[config.mk]
export PLATFORM = ihp-sg13g2
export DESIGN_NAME = ch_best_finder_flat
export DESIGN_NICKNAME = d
export VERILOG_FILES = /design/src/rtl/eer_rl_pkg.sv /design/src/rtl/ch_best_finder_if.sv /design/src/rtl/ch_best_finder.sv /design/src/flat_wrapper.sv
export SDC_FILE = /design/constraint.sdc
export NUM_CORES = 1
export LEC_CHECK = 0
export CORE_ASPECT_RATIO = 0.8
export CORE_UTILIZATION = 57
export DETAILED_ROUTE_END_ITERATION = 7
export DONT_BUFFER_PORTS = 1
export GPL_TIMING_DRIVEN = 0
export MAX_ROUTING_LAYER = Metal4
export PLACE_DENSITY_LB_ADDON = 0.08
export SLEW_MARGIN = 15
export SYNTH_ARGS = -nofsm -noshare
export SYNTH_HDL_FRONTEND = slang
export SYNTH_SLANG_ARGS = --single-unit
[constraint.sdc]
create_clock -name clk -period 1.4 [get_ports clk]
set_clock_uncertainty 0.05 [all_clocks]
set_input_delay 0.14 -clock clk [delete_from_list [all_inputs] [get_ports clk]]
set_output_delay 0.14 -clock clk [all_outputs]
set_load 0.01 [all_outputs]
[src/rtl/eer_rl_pkg.sv]
// Shared constants and types for the RL routing datapath blocks.
package eer_rl_pkg;

    localparam int WORD_WIDTH  = 16;
    localparam int MEM_DEPTH   = 32;              // bank size in bytes
    localparam int MAX_ENTRIES = MEM_DEPTH / 2;   // bank size in 16-bit words

    typedef enum logic [1:0] {
        IDLE = 2'd0,
        SCAN = 2'd1,
        DONE = 2'd2
    } ch_state_t;

endpackage : eer_rl_pkg

[src/rtl/ch_best_finder_if.sv]
// Request/result and bank read-port signals of the cluster-head best finder.
// master: the surrounding control plus the bank's read data; slave: the finder.
interface ch_best_finder_if #(
    parameter int WORD_WIDTH = eer_rl_pkg::WORD_WIDTH
);
    logic                  start;
    logic [4:0]            count;
    logic [WORD_WIDTH-1:0] mem_index;
    logic [WORD_WIDTH-1:0] mem_data;
    logic                  busy;
    logic                  done;
    logic                  found;
    logic [WORD_WIDTH-1:0] best_value;
    logic [WORD_WIDTH-1:0] best_index;

    modport master (
        output start, count, mem_data,
        input  mem_index, busy, done, found, best_value, best_index
    );

    modport slave (
        input  start, count, mem_data,
        output mem_index, busy, done, found, best_value, best_index
    );
endinterface : ch_best_finder_if

[src/rtl/ch_best_finder.sv]
// Walks the cluster-head bank one word per cycle through its combinational
// read port and reports the largest (unsigned) entry and its byte index.
// The bank is read-only from here; ties keep the lowest index.
module ch_best_finder #(
    parameter int WORD_WIDTH  = eer_rl_pkg::WORD_WIDTH,
    parameter int MAX_ENTRIES = eer_rl_pkg::MAX_ENTRIES
) (
    input logic             clk,
    input logic             rst,
    ch_best_finder_if.slave bus
);

    localparam logic [4:0] N_MAX = 5'(MAX_ENTRIES);

    eer_rl_pkg::ch_state_t state_q, state_d;

    logic [4:0]            n_q;       // entries to scan in this request
    logic [4:0]            k_q;       // entry being read; 5 bits so 16 never wraps
    logic                  found_q;
    logic [WORD_WIDTH-1:0] best_value_q;
    logic [WORD_WIDTH-1:0] best_index_q;

    logic [4:0]            n_start;
    logic                  last_entry;
    logic                  take;
    logic [WORD_WIDTH-1:0] cur_index;

    assign n_start    = (bus.count > N_MAX) ? N_MAX : bus.count;
    assign last_entry = (k_q == n_q - 5'd1);
    assign cur_index  = WORD_WIDTH'({k_q, 1'b0});
    // Strict greater-than: an equal later entry never displaces the first max.
    assign take       = !found_q || (bus.mem_data > best_value_q);

    // Next-state decode.
    always_comb begin
        // NOTE: default first so every path assigns state_d and no latch is inferred.
        state_d = state_q;
        unique case (state_q)
            eer_rl_pkg::IDLE: begin
                if (bus.start) begin
                    state_d = (n_start != 5'd0) ? eer_rl_pkg::SCAN : eer_rl_pkg::DONE;
                end
            end
            eer_rl_pkg::SCAN: begin
                if (last_entry) begin
                    state_d = eer_rl_pkg::DONE;
                end
            end
            eer_rl_pkg::DONE: state_d = eer_rl_pkg::IDLE;
            default:          state_d = eer_rl_pkg::IDLE;
        endcase
    end

    // State register, scan counter and running best-so-far.
    always_ff @(posedge clk) begin
        // NOTE: non-blocking assignments so every register samples pre-edge values.
        if (rst) begin
            state_q      <= eer_rl_pkg::IDLE;
            n_q          <= '0;
            k_q          <= '0;
            found_q      <= 1'b0;
            best_value_q <= '0;
            best_index_q <= '0;
        end else begin
            state_q <= state_d;
            unique case (state_q)
                eer_rl_pkg::IDLE: begin
                    if (bus.start) begin
                        n_q          <= n_start;
                        k_q          <= '0;
                        found_q      <= 1'b0;
                        best_value_q <= '0;
                        best_index_q <= '0;
                    end
                end
                eer_rl_pkg::SCAN: begin
                    if (take) begin
                        found_q      <= 1'b1;
                        best_value_q <= bus.mem_data;
                        best_index_q <= cur_index;
                    end
                    k_q <= k_q + 5'd1;
                end
                default: ;
            endcase
        end
    end

    // Outputs: bank index is parked at 0 outside SCAN; results hold until the next start.
    assign bus.mem_index  = (state_q == eer_rl_pkg::SCAN) ? cur_index : '0;
    assign bus.busy       = (state_q != eer_rl_pkg::IDLE);
    assign bus.done       = (state_q == eer_rl_pkg::DONE);
    assign bus.found      = found_q;
    assign bus.best_value = best_value_q;
    assign bus.best_index = best_index_q;

endmodule : ch_best_finder

[src/flat_wrapper.sv]
// flat-port wrapper written by rule: the top's interface ports become plain ports
module ch_best_finder_flat 
#(
    parameter int WORD_WIDTH  = eer_rl_pkg::WORD_WIDTH,
    parameter int MAX_ENTRIES = eer_rl_pkg::MAX_ENTRIES
)
  (clk, rst, bus_start, bus_count, bus_mem_data, bus_mem_index, bus_busy, bus_done, bus_found, bus_best_value, bus_best_index);
  ch_best_finder_if #(.WORD_WIDTH(WORD_WIDTH)) bus_i ();
  input logic clk;
  input logic rst;
  input wire logic [$bits(bus_i.start)-1:0] bus_start;
  input wire logic [$bits(bus_i.count)-1:0] bus_count;
  input wire logic [$bits(bus_i.mem_data)-1:0] bus_mem_data;
  output wire logic [$bits(bus_i.mem_index)-1:0] bus_mem_index;
  output wire logic [$bits(bus_i.busy)-1:0] bus_busy;
  output wire logic [$bits(bus_i.done)-1:0] bus_done;
  output wire logic [$bits(bus_i.found)-1:0] bus_found;
  output wire logic [$bits(bus_i.best_value)-1:0] bus_best_value;
  output wire logic [$bits(bus_i.best_index)-1:0] bus_best_index;
  assign bus_i.start = bus_start;
  assign bus_i.count = bus_count;
  assign bus_i.mem_data = bus_mem_data;
  assign bus_mem_index = bus_i.mem_index;
  assign bus_busy = bus_i.busy;
  assign bus_done = bus_i.done;
  assign bus_found = bus_i.found;
  assign bus_best_value = bus_i.best_value;
  assign bus_best_index = bus_i.best_index;
  ch_best_finder #(.WORD_WIDTH(WORD_WIDTH), .MAX_ENTRIES(MAX_ENTRIES)) u_core (.clk(clk), .rst(rst), .bus(bus_i));
endmodule
== Word level (Yosys, flattened, before mapping) ==
Cells that the tools add are included.
W data, S select, Z words.

* Flip-flop bits (word level): 45
* Latch bits: 0
* Memory bits (writable): 0
* Memory bits (read-only): 0
* Input port bits: 24
* Output and inout bits: 51
* Logic and storage cells: 42
* Memories: 0

* Add/sub/neg operators: 2
* $mul: 0
* Divide/modulo/power cells: 0
* Magnitude comparators: 2
* Eq/ne operators: 6
* Shifts and indexed selects: 0
* Mux-type cells: 16
* Bitwise gates (word level): 0
* Reduce and logical (&&, ||, !) cells: 10

{| class="wikitable"
|+ Operator list
! kind !! count
|-
| $pmux W16 S2 || 2
|-
| $mux W16 || 3
|-
| $gt A16 B16 Y1 || 1
|-
| $mux W5 || 2
|-
| $pmux W5 S2 || 1
|-
| $mux W2 || 3
|-
| $mux W6 || 1
|-
| $reduce_and A2 Y1 || 3
|-
| $add A5 B1 Y5 const B || 1
|-
| $eq A5 B5 Y1 || 1
|-
| $gt A5 B5 Y1 const B || 1
|-
| $reduce_bool A5 Y1 || 1
|-
| $sub A5 B1 Y5 const B || 1
|-
| $ne A2 B1 Y1 const B || 2
|-
| $pmux W2 S2 || 1
|-
| $reduce_bool A2 Y1 || 2
|-
| $reduce_and A3 Y1 || 1
|-
| $eq A2 B1 Y1 const B || 1
|-
| $eq A2 B2 Y1 const B || 1
|-
| $logic_not A2 Y1 || 1
|-
| $mux W1 || 2
|-
| $ne A2 B2 Y1 const B || 1
|-
| $pmux W1 S2 || 1
|-
| $logic_not A1 Y1 || 1
|-
| $logic_or A1 B1 Y1 || 1
|}

== Logic depth before layout (Yosys ltp) ==
* Depth in word-level cells: 6
* Gate-level depth with buffers: 8
* Gate-level depth less buffers: 7

== Least setup slack after synthesis ==
OpenSTA, ideal clock, no wires.

* Path kind: reg-to-reg
* From: register u_core.best_value_q[6] (netlist: u_core.bus.best_value[6])
* To: register u_core.best_value_q[14] (netlist: u_core.bus.best_value[14])
* Library setup time: 123 ps
* Arrival time: 1182 ps
* Required time: 1227 ps
* Slack: 45 ps
* Cell stages (with the launch flop): 9
* Path buffers: 1
* Clock period less this slack: 1355 ps
* Cells stage by stage: dfrbpq_1 xor2_1 nor4_2 and4_1 a21o_1 a221oi_1 o21ai_1 buf_4 o21ai_1

* Longest elaborated chain between the ends: 4

{| class="wikitable"
|+ Ends and longest elaborated chain
! element !! line !! source
|-
| start: declaration || ch_best_finder.sv:20 || <nowiki>logic [WORD_WIDTH-1:0] best_value_q;</nowiki>
|-
| start signal: assignment || ch_best_finder.sv:79 || <nowiki>best_value_q <= bus.mem_data;</nowiki>
|-
| $gt A16 B16 Y1 || ch_best_finder.sv:32 || <nowiki>assign take = !found_q || (bus.mem_data > best_value_q);</nowiki>
|-
| $logic_or A1 B1 Y1 || ch_best_finder.sv:32 ||
|-
| $ne A2 B1 Y1 (no line) || -- ||
|-
| $reduce_and A3 Y1 (no line) || -- ||
|}

No other way between the ends.
A chain may end at the register's enable or synchronous reset.

== Final worst setup path ==
* From: register u_core.best_value_q[13] (netlist: u_core.bus.best_value[13])
* To: register u_core.best_value_q[5] (netlist: u_core.bus.best_value[5])

The elaborated chain is that of the path after synthesis.

==> results.sh <==
export IMPL_synth_seq_cells=34
export IMPL_max_slew_margin_rel=0.901
export IMPL_insertion_delay_ns=0.22
export IMPL_crit_arrival_ns=1.61
export IMPL_grt_max_degree=9
export IMPL_clk_pin_slew_ns=0.04
export IMPL_place_area_sq_um=4350
export IMPL_rows=19
export IMPL_finalCritPeriodShare=1.11
export IMPL_cp_max_fo=8
export IMPL_grt_pass1_vias=2151
export IMPL_clock_sinks=34
export IMPL_yosysTopAreaCell="dfrbpq_1"
export IMPL_post_drt_via_cell_ratio=5.38
export IMPL_die_w_microns=127
export IMPL_antenna_left=0
export IMPL_final_setup_worst_slack_ns=-0.156
export IMPL_utilization=0.788
export IMPL_dieHeight_microns=109
export IMPL_power_leakage_uw=0.123
export IMPL_dp_slack_ns=-0.448
export IMPL_syn_area_sq_um=3900
export IMPL_yosysWarnings=1
export IMPL_hpwlAfterDp_microns=6250
export IMPL_firstDrtPassIters=4
export IMPL_final_layout_size_suffix_gt1_frac=0.101
export IMPL_worst_pin_slew_ns=0.249
export IMPL_fin_crit_ns=1.56
export IMPL_timing_max_cap_violations=0
export IMPL_io_buffers=0
export IMPL_antenna_cells=0
export IMPL_drt_initial_drc_count=80
export IMPL_cts_tree="done"
export IMPL_total_power_uw=2200
export IMPL_area_delta_synth_final_pct=33.8
export IMPL_wire_per_inst_microns=22.7
export IMPL_pin_count=75
export IMPL_fmax_mhz=643
export IMPL_status="complete, but fails checks"
export IMPL_syn_area_per_cell_sq_um=14.3
export IMPL_gp_congestion=0.650
export IMPL_overflow=0
export IMPL_rsz0062_at_grt="true"
export IMPL_start_util=0.589
export IMPL_taps=0
export IMPL_critPathLaunchType="flip-flop"
export IMPL_hold_class="in2reg"
export IMPL_critPathCaptureType="flip-flop"
export IMPL_powerDensity_nw_per_um2=422
export IMPL_setup_viol=21
export IMPL_root_buffer="buf_4"
export IMPL_cts_buffers=9
export IMPL_peakVddDrop_v=0.00343
export IMPL_violations="negative setup slack"
export IMPL_grt_use_total=0.119
export IMPL_syn_inst=272
export IMPL_seq_area_frac_synth=0.428
export IMPL_crit_type="reg2reg"
export IMPL_antenna_found_initial=0
export IMPL_nets=405
export IMPL_r2r_slack_ns=-0.16
export IMPL_synthTopCellsByArea="dfrbpq_1 (43%), o21ai_1 (8.9%), nand3b_1 (8.2%)"
export IMPL_wl_microns=8750
export IMPL_dieArea_sq_um=13900
export IMPL_hold_viol=0
export IMPL_fin_area_sq_um=5210
export IMPL_maxSlewViolCount=0
export IMPL_netlist_area_leader_share=0.428
export IMPL_cts_path_max_buffers=2
export IMPL_drc_errors=0
export IMPL_vias=2072
export IMPL_core_area_sq_um=6620
export IMPL_drv_fanout=0
export IMPL_crit_required_ns=1.46
export IMPL_tns_ns=-2.66
export IMPL_yosys_cell_types_count=31
export IMPL_grt_first_pass_wirelength_microns=13600
export IMPL_cts_max_level=3
[synth_stat cells]
library cell  number
inv_1             28
or2_1              1
nand2b_1          14
o21ai_1           38
nand3b_1          25
a221oi_1           2
nor4_2             2
xnor2_1            8
nor3_1             6
nand3_1            3
or3_1              1
and4_1             2
nor2b_2            1
nand2_1           11
a21oi_1           13
and2_1             5
a22oi_1            7
a21o_1             7
nor2_1            13
dfrbpq_1          34
or4_1              1
nor2b_1            8
tielo              1
and3_1             2
buf_2              1
tiehi              1
nor4_1             4
buf_4              2
nand4_1            1
buf_1             28
xor2_1             2
[cells by family (layout without fill, tap and decap cells)]
| logic type | count (synthesis) | after routing | share of synthesized area |
|---|---|---|---|
| simple gates | 100 | 100 | 0.262 |
| compound gates | 67 | 67 | 0.169 |
| buf+inv | 59 | 118 | 0.101 |
| flops | 34 | 34 | 0.428 |
| xor+xnor | 10 | 10 | 0.0373 |
| other cells | 2 | 56 | 0.00373 |
[critical path, cell delays in order (launching register included)]
cell and delay [ns]:
dfrbpq_2 0.23, xnor2_1 0.11, nand4_1 0.11, buf_2 0.11, nor4_2 0.13, and4_1 0.20
buf_1 0.10, nor3_2 0.05, buf_1 0.10, buf_2 0.13, nand3b_1 0.08, o21ai_1 0.05
[worst paths after layout]
path	startpoint	cells past startpoint	end
max	u_core.bus.best_value[13]	11	u_core.bus.best_value[5]
min	bus_start	2	u_core.state_q[1]
min reg2reg	u_core.n_q[4]	2	u_core.n_q[4]
max reg2reg	u_core.bus.best_value[13]	11	u_core.bus.best_value[5]
[cell type report]
cell class | instances | area (sq um)
multi-input cells | 177 | 1840
flip-flops and latches | 34 | 1680
fillers | 285 | 1410
repair buffers | 44 | 708
tie cells | 56 | 406
plain buffers | 31 | 259
inverters | 28 | 152
clock buffers | 9 | 131
clock inverters | 6 | 32.7
[sequential cells by signal (all words and copies together), names as in the netlist]
signal                 count
u_core.bus.best_value     16
u_core.k_q                 5
u_core.bus.found           1
u_core.state_q             2
u_core.n_q                 5
u_core.bus.best_index      5
[layout by cell type (no fill, tap or decap), drive strengths merged, types with 11 or more instances in the layout]
cell type    synthesis  final
buf                 31     60
o21ai               38     38
inv                 28     34
tiehi                1     34
dfrbpq              34     34
nand3b              25     25
dlygate4sd3          0     24
tielo                1     22
nand2b              14     14
a21oi               13     13
nor2                13     13
nand2               11     11
[routing by layer]
metal | GRT usage | up-vias | routed length, microns
Metal3 | 0.138 | 47 | 3970
Metal4 | 0.00199 | 0 | 174
Metal5 | - | - | 0
Metal2 | 0.210 | 928 | 4610
Metal1 | - | 1097 | -
[power breakdown]
| group | switching (uW) | internal (uW) |
|---|---|---|
| sequential | 39.0 | 1370 |
| clock | 231 | 248 |
| combinational | 152 | 155 |
[stage by stage]
| stage | hold WS (ns) | instances |
|---|---|---|
| 2_1_floorplan | 0.143 | 326 |
| 3_3_place_gp | 0.147 | 326 |
| 3_5_place_dp | 0.149 | 335 |
| 4_1_cts | 0.00179 | 382 |
| 5_1_grt | 0.00449 | 385 |
| 6_report | 0.0135 | 385 |
[timing repair]
action                                 in CTS  in global routing
resized for setup                          31                  7
setup endpoints to repair                  21                 23
setup buffers                              10                  1
endpoints found under the hold margin      23                  2
hold buffers                               22                  2
pin swaps                                  13                  3
Note: power is estimated with default switching activity, not from simulation.
